### src/rtl/vga_pkg.sv
// Shared VGA-pipeline types and helpers: default rectangle entry layout and
// a priority picker for per-rectangle hit vectors.
package vga_pkg;

   localparam int DEF_COORD_W = 10;
   localparam int MAX_RECT    = 16;

   typedef struct packed {
      logic                   en;
      logic                   cut;
      logic [DEF_COORD_W-1:0] x0;
      logic [DEF_COORD_W-1:0] x1;
      logic [DEF_COORD_W-1:0] y0;
      logic [DEF_COORD_W-1:0] y1;
   } rect_t;

   function automatic logic [3:0] lowest_set_idx(input logic [MAX_RECT-1:0] vec);
      logic [3:0] idx;
      logic       found;
      idx   = '0;
      found = 1'b0;
      for (int unsigned i = 0; i < MAX_RECT; i++) begin
         if (vec[i] && !found) begin
            idx   = 4'(i);
            found = 1'b1;
         end
      end
      return idx;
   endfunction

endpackage

### src/rtl/rect_region_engine_if.sv
// Rectangle configuration write channel (valid/ready) for rect_region_engine.
interface rect_region_engine_if #(
   parameter int ID_W    = 2,
   parameter int COORD_W = 10
);
   logic               cfg_valid;
   logic               cfg_ready;
   logic [ID_W-1:0]    cfg_idx;
   logic [COORD_W-1:0] cfg_x0;
   logic [COORD_W-1:0] cfg_x1;
   logic [COORD_W-1:0] cfg_y0;
   logic [COORD_W-1:0] cfg_y1;
   logic               cfg_en;
   logic               cfg_cut;

   modport master (
      output cfg_valid, cfg_idx, cfg_x0, cfg_x1, cfg_y0, cfg_y1, cfg_en, cfg_cut,
      input  cfg_ready
   );

   modport slave (
      input  cfg_valid, cfg_idx, cfg_x0, cfg_x1, cfg_y0, cfg_y1, cfg_en, cfg_cut,
      output cfg_ready
   );
endinterface

### src/rtl/rect_hit_cell.sv
// Combinational hit test of one pixel against one rectangle with optional
// corner cut-outs; all sums are one bit wider than the coordinates.
module rect_hit_cell #(
   parameter int COORD_W = 10,
   parameter int CORN    = 10
) (
   input  logic               en,
   input  logic               cut,
   input  logic [COORD_W-1:0] x0,
   input  logic [COORD_W-1:0] x1,
   input  logic [COORD_W-1:0] y0,
   input  logic [COORD_W-1:0] y1,
   input  logic [COORD_W-1:0] q_x,
   input  logic [COORD_W-1:0] q_y,
   output logic               match
);

   localparam logic [COORD_W:0] CORN_E   = (COORD_W+1)'(CORN);
   localparam logic             CORN_ON  = (CORN != 0);

   logic [COORD_W:0] qx_e, qy_e, x0_e, x1_e, y0_e, y1_e;
   logic in_box, left, right, top, bottom, corner;

   always_comb begin
      qx_e   = {1'b0, q_x};
      qy_e   = {1'b0, q_y};
      x0_e   = {1'b0, x0};
      x1_e   = {1'b0, x1};
      y0_e   = {1'b0, y0};
      y1_e   = {1'b0, y1};
      in_box = (qx_e > x0_e) && (qx_e < x1_e) && (qy_e > y0_e) && (qy_e < y1_e);
      left   = qx_e < (x0_e + CORN_E);
      right  = (qx_e + CORN_E) > x1_e;
      top    = qy_e < (y0_e + CORN_E);
      bottom = (qy_e + CORN_E) > y1_e;
      corner = (left | right) & (top | bottom) & cut & CORN_ON;
      match  = en & in_box & ~corner;
   end

endmodule

### src/rtl/rect_region_engine.sv
// Multi-rectangle pixel hit-test engine: double-buffered rectangle table
// committed on frame_start, two-stage registered hit/hit_id pipeline.
module rect_region_engine
   import vga_pkg::*;
#(
   parameter int N_RECT  = 4,
   parameter int COORD_W = DEF_COORD_W,
   parameter int CORN    = 10,
   parameter int ID_W    = (N_RECT > 1) ? $clog2(N_RECT) : 1
) (
   input  logic                 clk,
   input  logic                 rst,
   rect_region_engine_if.slave  cfg,
   input  logic                 frame_start,
   input  logic                 pix_valid,
   input  logic [COORD_W-1:0]   Q_X,
   input  logic [COORD_W-1:0]   Q_Y,
   output logic                 hit_valid,
   output logic                 hit,
   output logic [ID_W-1:0]      hit_id
);

   // Same layout as rect_t but sized by this instance's COORD_W.
   typedef struct packed {
      logic               en;
      logic               cut;
      logic [COORD_W-1:0] x0;
      logic [COORD_W-1:0] x1;
      logic [COORD_W-1:0] y0;
      logic [COORD_W-1:0] y1;
   } entry_t;

   entry_t              shadow [N_RECT];
   entry_t              active [N_RECT];
   logic [N_RECT-1:0]   match;
   logic [N_RECT-1:0]   match_q;
   logic                pv_q;

   // Blocking writes during a commit keeps shadow stable while it is copied.
   assign cfg.cfg_ready = !rst && !frame_start;

   for (genvar i = 0; i < N_RECT; i++) begin : g_cell
      rect_hit_cell #(
         .COORD_W (COORD_W),
         .CORN    (CORN)
      ) u_cell (
         .en    (active[i].en),
         .cut   (active[i].cut),
         .x0    (active[i].x0),
         .x1    (active[i].x1),
         .y0    (active[i].y0),
         .y1    (active[i].y1),
         .q_x   (Q_X),
         .q_y   (Q_Y),
         .match (match[i])
      );
   end

   always_ff @(posedge clk) begin
      if (rst) begin
         for (int unsigned i = 0; i < N_RECT; i++) begin
            shadow[i] <= '0;
            active[i] <= '0;
         end
         match_q   <= '0;
         pv_q      <= 1'b0;
         hit_valid <= 1'b0;
         hit       <= 1'b0;
         hit_id    <= '0;
      end else begin
         if (cfg.cfg_valid && cfg.cfg_ready && (int'(cfg.cfg_idx) < N_RECT)) begin
            shadow[cfg.cfg_idx] <= '{en:  cfg.cfg_en,  cut: cfg.cfg_cut,
                                     x0:  cfg.cfg_x0,  x1:  cfg.cfg_x1,
                                     y0:  cfg.cfg_y0,  y1:  cfg.cfg_y1};
         end
         if (frame_start) begin
            active <= shadow;
         end
         match_q   <= pix_valid ? match : '0;
         pv_q      <= pix_valid;
         hit_valid <= pv_q;
         hit       <= |match_q;
         hit_id    <= ID_W'(lowest_set_idx(MAX_RECT'(match_q)));
      end
   end

endmodule

### src/flat_wrapper.sv
// flat-port wrapper written by rule: the top's interface ports become plain ports
module rect_region_engine_flat import vga_pkg::*;
#(
   parameter int N_RECT  = 4,
   parameter int COORD_W = DEF_COORD_W,
   parameter int CORN    = 10,
   parameter int ID_W    = (N_RECT > 1) ? $clog2(N_RECT) : 1
)
  (clk, rst, frame_start, pix_valid, Q_X, Q_Y, hit_valid, hit, hit_id, cfg_cfg_valid, cfg_cfg_idx, cfg_cfg_x0, cfg_cfg_x1, cfg_cfg_y0, cfg_cfg_y1, cfg_cfg_en, cfg_cfg_cut, cfg_cfg_ready);
  rect_region_engine_if #(.ID_W(ID_W), .COORD_W(COORD_W)) cfg_i ();
  input  logic clk;
  input  logic rst;
  input  logic frame_start;
  input  logic pix_valid;
  input  logic [COORD_W-1:0] Q_X;
  input  logic [COORD_W-1:0] Q_Y;
  output logic hit_valid;
  output logic hit;
  output logic [ID_W-1:0] hit_id;
  input wire logic [$bits(cfg_i.cfg_valid)-1:0] cfg_cfg_valid;
  input wire logic [$bits(cfg_i.cfg_idx)-1:0] cfg_cfg_idx;
  input wire logic [$bits(cfg_i.cfg_x0)-1:0] cfg_cfg_x0;
  input wire logic [$bits(cfg_i.cfg_x1)-1:0] cfg_cfg_x1;
  input wire logic [$bits(cfg_i.cfg_y0)-1:0] cfg_cfg_y0;
  input wire logic [$bits(cfg_i.cfg_y1)-1:0] cfg_cfg_y1;
  input wire logic [$bits(cfg_i.cfg_en)-1:0] cfg_cfg_en;
  input wire logic [$bits(cfg_i.cfg_cut)-1:0] cfg_cfg_cut;
  output wire logic [$bits(cfg_i.cfg_ready)-1:0] cfg_cfg_ready;
  assign cfg_i.cfg_valid = cfg_cfg_valid;
  assign cfg_i.cfg_idx = cfg_cfg_idx;
  assign cfg_i.cfg_x0 = cfg_cfg_x0;
  assign cfg_i.cfg_x1 = cfg_cfg_x1;
  assign cfg_i.cfg_y0 = cfg_cfg_y0;
  assign cfg_i.cfg_y1 = cfg_cfg_y1;
  assign cfg_i.cfg_en = cfg_cfg_en;
  assign cfg_i.cfg_cut = cfg_cfg_cut;
  assign cfg_cfg_ready = cfg_i.cfg_ready;
  rect_region_engine #(.N_RECT(N_RECT), .COORD_W(COORD_W), .CORN(CORN), .ID_W(ID_W)) u_core (.clk(clk), .rst(rst), .cfg(cfg_i), .frame_start(frame_start), .pix_valid(pix_valid), .Q_X(Q_X), .Q_Y(Q_Y), .hit_valid(hit_valid), .hit(hit), .hit_id(hit_id));
endmodule
### config.mk
export PLATFORM = asap7
export DESIGN_NAME = rect_region_engine_flat
export DESIGN_NICKNAME = d
export VERILOG_FILES = /design/src/rtl/vga_pkg.sv /design/src/rtl/rect_region_engine_if.sv /design/src/rtl/rect_hit_cell.sv /design/src/rtl/rect_region_engine.sv /design/src/flat_wrapper.sv
export SDC_FILE = /design/constraint.sdc
export NUM_CORES = 1
export LEC_CHECK = 0
export BUFFER_PORTS_ARGS = -buffer_cell BUFx2_ASAP7_75t_R
export CORE_MARGIN = 0.75
export CORE_UTILIZATION = 35
export CORNER = WC
export CTS_CLUSTER_SIZE = 8
export DETAILED_ROUTE_END_ITERATION = 10
export PLACE_DENSITY = 0.51
export SKIP_CTS_REPAIR_TIMING = 1
export SLEW_MARGIN = 10
export SYNTH_ARGS = -nofsm -noshare
export SYNTH_HDL_FRONTEND = slang
export SYNTH_HIERARCHICAL = 1
export SYNTH_MINIMUM_KEEP_SIZE = 0
export SYNTH_SLANG_ARGS = --single-unit
### constraint.sdc
# times in ps, capacitances in fF
create_clock -name clk -period 1720 [get_ports clk]
set_clock_uncertainty 20 [all_clocks]
set_input_delay 172 -clock clk [delete_from_list [all_inputs] [get_ports clk]]
set_output_delay 172 -clock clk [all_outputs]
set_load 1 [all_outputs]
==> results of run 1 <==
==> routing by layer <==
| metal | track usage [%] | part of all wire (%) | vias up | routed length [um] |
|---|---|---|---|---|
| M1 | - | - | 10300 | - |
| M7 | 0 | 0 | - | 0 |
| M6 | 0 | 0 | 0 | 0 |
| M4 | 2.25 | 7.9 | 157 | 761 |
| M2 | 24.4 | 43 | 15300 | 4180 |
| M3 | 18.8 | 46 | 1517 | 4490 |
| M5 | 1.91 | 2.6 | 0 | 250 |
==> metrics by stage <==
step                      hold WS, ps  setup slack [ps]  area [um^2]
after floorplan                  51.7              1077          368
after global placement           52.4               785          355
after detailed placement         54.2               781          355
after CTS                        49.6               934          371
after global routing             46.0               873          371
final                            53.4               869          371
==> placed cells by master, fill, tap and decap left out, drive strengths merged <==
cell / count
AND2: 82
AND3: 57
AND4: 130
AND5: 88
AO21: 280
AO211: 8
AO22: 32
AO221: 28
AO222: 8
AO32: 12
AOI21: 24
AOI211: 24
AOI221: 8
BUF: 161
DFFHQN: 345
INV: 366
MAJ: 112
NAND2: 274
NAND3: 8
NOR2: 199
OA21: 72
OA211: 216
OA22: 4
OA222: 20
OA31: 4
OA33: 4
OAI21: 17
OAI22: 16
OR2: 36
OR3: 56
OR4: 22
OR5: 10
XNOR2: 96
XOR2: 76
==> path summary, 6_finish.rpt <==
check	slack, ps	startpoint	end
worst max-delay path	869	frame_start	u_core/active[132]
worst min-delay path	53	u_core/pv_q	u_core/hit_valid
worst max register to register	1052	u_core/active[116]	u_core/match_q[1]
worst min register to register	53	u_core/pv_q	u_core/hit_valid
==> state kept, by name, indices dropped and copies added (netlist names) <==
| signal | flops |
|---|---|
| u_core/match_q | 4 |
| u_core/hit_valid | 1 |
| u_core/pv_q | 1 |
| u_core/active | 168 |
| u_core/hit | 1 |
| u_core/hit_id | 2 |
| u_core/shadow | 168 |
==> cell type report <==
cell class                      count  area (um^2)
Inverter                          364         16.0
Fill cell                        4836          670
Tap cell                          298         8.69
Timing Repair Buffer              109         8.69
Clock inverter                      2        0.248
Clock buffer                       52         15.7
Sequential cell                   345          101
Multi-Input combinational cell   2023          221
==> worst max-delay path, stage by stage <==
cell	delay [ps]
BUFx8	42
BUFx6f	88
BUFx5	138
BUFx6f	100
BUFx2	154
OA211x2	78
==> power by group <==
| group | switching [mW] | leakage [nW] | total, mW | internal [mW] |
|---|---|---|---|---|
| Clock | 0.0820 | 347 | 0.234 | 0.152 |
| Combinational | 0.0615 | 2960 | 0.117 | 0.0529 |
| Sequential | 0.00300 | 912 | 0.201 | 0.197 |
==> logic make-up after synthesis <==
logic type / count (synthesis) / synth area share [%]
AOI/OAI and AO/OA: 777 / 24.1
and+or+nand+nor: 962 / 24.5
DFF: 345 / 27.4
adders and majority gates: 112 / 4.00
buffers and inverters: 746 / 12.6
xor gates and xnor gates: 172 / 7.52
==> synth_stat cells (24+ instances only) <==
cell      count
DFFHQNx1    345
AND4x1      126
AOI21x1      24
BUFx3        33
XNOR2x2      92
INVx1       364
BUFx6f       24
AO22x1       32
AO221x1      28
BUFx2       320
OR3x1        56
AND5x1       88
OA211x2     216
MAJx2       112
AO21x1      276
AND3x1       57
NOR2x1      198
AOI211x1     24
XOR2x2       76
AND2x2       82
OR2x2        36
OA21x2       72
NAND2x1     274
==> metrics.txt, run 1 <==
outcome=finished, final reports clean; largest net degree at the start of global routing=79; WL/cell=between 3 and 4 um; register area share after synthesis=between 20% and 30%; top_reg_cell synth=DFFHQNx1; Synth cell types=42; vias in the first global route=roughly 24000; Initial Util=35.3%; Tot GR Track Use=under 10%; worst r2r path cells=11; yosys warns=37; synthesized instance count=3114; global-route wire length before repair=approximately 14000 um; CP required=~1800 ps; gp weighted congestion=around 0.6; Post-Place Cells=around 3100; crit path kind=input pin to flip-flop; num ports=between 70 and 80; post-DR vias/cell=approximately 8.5; die height=about 34 um; final-stage net count=just under 3000; Clock transition at path regs=between 15 and 20 ps; initial drt markers=728; Mapped Nets=between 3000 and 4000; Clock Path Buffers=3; Total Power=553 uW; peak supply drop=0.830 mV; Netlist Area Pre-Place=approximately 370 um^2; nature of the critical path startpoint=input pin; leakage=about 4200 nW; maximum clock frequency=around 1200 MHz; Synth Register Bits=345; final cell count without fillers=between 3000 and 4000; Final Hold Fails=0; Worst-Skew Late Latency=~140 ps; minimum clock period=~850 ps; Hold Crit Class=flip-flop to flip-flop; period utilization=49.4%; DRC=0; Fin Setup TNS=0 ps; Setup-failing EPs final=0; Pre-Repair DR Iteration Count=4; H-tree depth=2; vias=27300; P&R area growth vs syn=0.853%; Worst setup EP type=flip-flop; RSZ-0062 raised after global routing=no; Die W=between 30 and 40 um; FP Rows=119; Util after Layout=between 30% and 40%; Core ar.=about 1000 um^2; Die ar.=around 1100 um^2; final WL=9690 um; power per cell area=~1500 nW/um^2; worst rel slew slack=~15%; Clock Sink Count=about 350; Pins Over Slew Limit=0; arrival time worst endpoint=~940 ps; cell taking the most area after synthesis=DFFHQNx1; CP max FO=78; Yosys top cell area share=roughly 27%; CTS tree=built; Area contributors post-synth=DFFHQNx1 27%, OA211x2 6.9%, AO21x1 6.6%, NAND2x1 6.5%, BUFx2 6.3%; Hold Path Stages=1; Synth Area per Inst=~0.12 um^2; root buffer cell=BUFx8; number of max-cap violations=0; FFs w/ async S/R, synth=0%; CTS Buf Count=a little under 50; grt total ovfl=0; Least-Margin Pin Slew=roughly 270 ps; post-route ant nets=0; HPWL after DPL=around 6700 um; I/O Buffers=73; layout cell share with drive strength beyond 1=about a third; # diodes=0
Power figures use the tool's default switching activity.
==> run 2: changes to the inputs <==
--- a/config.mk
+++ b/config.mk
@@ -5,6 +5,7 @@
 export SDC_FILE = /design/constraint.sdc
 export NUM_CORES = 1
 export LEC_CHECK = 0
+export ABC_AREA = 1
 export BUFFER_PORTS_ARGS = -buffer_cell BUFx2_ASAP7_75t_R
 export CORE_MARGIN = 0.75
 export CORE_UTILIZATION = 35
==> constraint.sdc (replaced) <==
# times in ps, capacitances in fF
create_clock -name clk -period 820 [get_ports clk]
set_clock_uncertainty 20 [all_clocks]
set_input_delay 82 -clock clk [delete_from_list [all_inputs] [get_ports clk]]
set_output_delay 82 -clock clk [all_outputs]
set_load 1 [all_outputs]
==> run 2 against run 1 <==
  * Via count rose by 1.8%
  * Sequential share of layout area fell by 3.9 points
  * Cell count rose by 21%
  * Clock power rose by 110%
  * Combinational power rose by 140%
  * Wire length rose by 1.1%
==> metrics.txt, run 2 <==
P&R area growth vs syn=1.51%; DRC=0; slowest CP cell=DFFHQNx1; Total Power=1.19 mW; Core ar.=1200 um^2; CP required=913 ps; synthesized instance count=3730; root buffer cell=BUFx8; post-route ant nets=0; power per cell area=2760 nW/um^2; Yosys top cell area share=about a quarter; Synth Register Bits=~350; FP Rows=approximately 130; cell taking the most area after synthesis=DFFHQNx1; worst slack at placement=approximately 140 ps; Pre-Repair DR Iteration Count=4; Tot GR Track Use=8.83%; minimum clock period=between 500 and 600 ps; vias in the first global route=between 20000 and 25000; outcome=finished, final reports clean; worst setup margin=approximately 240 ps; Netlist Area Pre-Place=~430 um^2; final WL=9800 um; post-DR vias/cell=just over 7; top_reg_cell synth=DFFHQNx1; vias=roughly 28000; final-stage net count=roughly 3600; Fin Hold WS=around 6.3 ps; critical-path cell list=INVx1 -> INVx1 -> OA21x2 -> NOR2x1 -> NOR2x1 -> NAND2x1 -> OAI21x1 -> AOI21x1 -> OAI21x1 -> OAI21x1 -> NAND2x1 -> AOI21x1 -> AND3x1; Crit path max-delay family=compound AO/OA/AOI/OAI gates; Bufs and invs on worst path=2; arrival time worst endpoint=between 600 and 700 ps; nature of the critical path startpoint=flip-flop; layout cell share with drive strength beyond 1=a little over a fifth; commonest non-fill, non-tap cell in the layout=INVx1; Worst setup EP type=flip-flop; Initial Util=a little over a third; # diodes=0; period utilization=~70%; Mapped Nets=between 3000 and 4000; CTS tree=built; num ports=74; register area share after synthesis=23.6%; Final Hold Fails=0; Hold Crit Class=input pin to flip-flop; grt total ovfl=0; Area contributors post-synth=DFFHQNx1 24%, NAND2x1 9.9%, AOI21x1 9.8%, OAI21x1 8.9%, NAND3x1 8.1%; Synth top cells by count=617 x INVx1, 480 x NAND2x1, 357 x AOI21x1; HPWL after DPL=~7000 um; Die W=roughly 36 um; FFs w/ async S/R, synth=0%; Clock transition at path regs=around 16 ps; number of max-cap violations=0; Fin Setup TNS=0 ps; worst rel slew slack=13.5%; Worst-Skew Late Latency=approximately 150 ps; RSZ-0062 raised after global routing=no; CP max FO=6; peak supply drop=approximately 1.9 mV; Synth Area per Inst=around 0.11 um^2; Synth cell types=37; leakage=4550 nW; Setup-failing EPs final=0; highest-count cells in the layout ignoring fill and taps=615 x INVx1, 480 x NAND2x1, 357 x AOI21x1, 345 x DFFHQNx1, 325 x OAI21x1; most common cell in the synthesized netlist=INVx1; Die ar.=about 1300 um^2; Least-Margin Pin Slew=277 ps; Pins Over Slew Limit=0; maximum clock frequency=about 1700 MHz; global-route wire length before repair=14500 um; H-tree depth=2; Reg2Reg Setup Slack=between 200 and 250 ps; WL/cell=around 2.5 um; yosys warns=37; initial drt markers=approximately 470; largest net degree at the start of global routing=slightly above 100; crit path kind=flip-flop to flip-flop; Clock Sink Count=345; gp weighted congestion=approximately 0.57; I/O Buffers=73; CP dominant cell by count=OAI21x1; die height=around 36 um; crit-path max cell delay=slightly above 70 ps; CTS Buf Count=49; Regs by FF count=u_core/active (168), u_core/shadow (168), u_core/match_q (4); Clock Path Buffers=3
[run 2: cell count changes in the layout (fill, tap and decap cells not counted), moves of 58 or more]
cell / previous run / this run
AND4x1: 126 / 4
AND5x1: 88 / 0
AO21x1: 276 / 60
AOI21x1: 24 / 357
BUFx2: 91 / 149
INVx1: 361 / 615
MAJx2: 112 / 36
NAND2x1: 274 / 480
NAND3x1: 8 / 216
OAI21x1: 17 / 325
[run 2: area by class of cell]
cell class | instances | area [um^2]
fill | 5871 | 771
multi-input combinational | 2315 | 263
clock inverter | 2 | 0.248
tap | 321 | 9.36
sequential | 345 | 101
timing repair buffer | 181 | 14.6
inverter | 641 | 28.6
clock buffer | 52 | 15.7
[run 2: logic make-up after synthesis]
logic type	share of synthesized area (%)
and+or+nand+nor	28.2
buffers and inverters	14.6
AOI/OAI and AO/OA	27.8
DFF	23.6
xor gates and xnor gates	4.68
adders and majority gates	1.11
[run 2: tightest hold or removal path: cells and delay by family]
kind / cells / cell delay, ps
buffers and inverters: 1 / 45
AO/OA/AOI/OAI: 1 / 17
AND/OR/NAND/NOR: 1 / 38
[run 2: report_power, final]
group	leakage, nW	switching (mW)	internal, mW
Combinational	3290	0.177	0.104
Clock	347	0.174	0.319
Sequential	907	0.00405	0.410
Total	4550	0.355	0.833
[run 2: per-layer routing]
layer,wire length [um],vias up,global-route usage [%],share of wire (%)
M4,396,116,1.28,4.0
M5,159,0,1.15,1.6
M7,0,-,0,0
M2,4500,15600,22.6,46
M6,0,0,0,0
M1,-,11300,-,-
M3,4740,762,17.7,48
[run 2: stage by stage]
| step | util, % | cells | area (um^2) |
|---|---|---|---|
| floorplan | - | 3730 | 426 |
| global placement | 34.3 | 3757 | 413 |
| detailed placement | 34.3 | 3757 | 413 |
| CTS | 35.6 | 3811 | 429 |
| global route | 35.9 | 3857 | 432 |
| finish | 35.9 | 3857 | 432 |
[run 2: path summary, 6_finish.rpt]
path | cells after the start | to | from
worst max-delay path | 13 | u_core/match_q[1] | u_core/active[115]
worst min-delay path | 3 | u_core/shadow[2] | cfg_cfg_y1[2]
worst max register to register | 13 | u_core/match_q[1] | u_core/active[115]
worst min register to register | 1 | u_core/hit_valid | u_core/pv_q
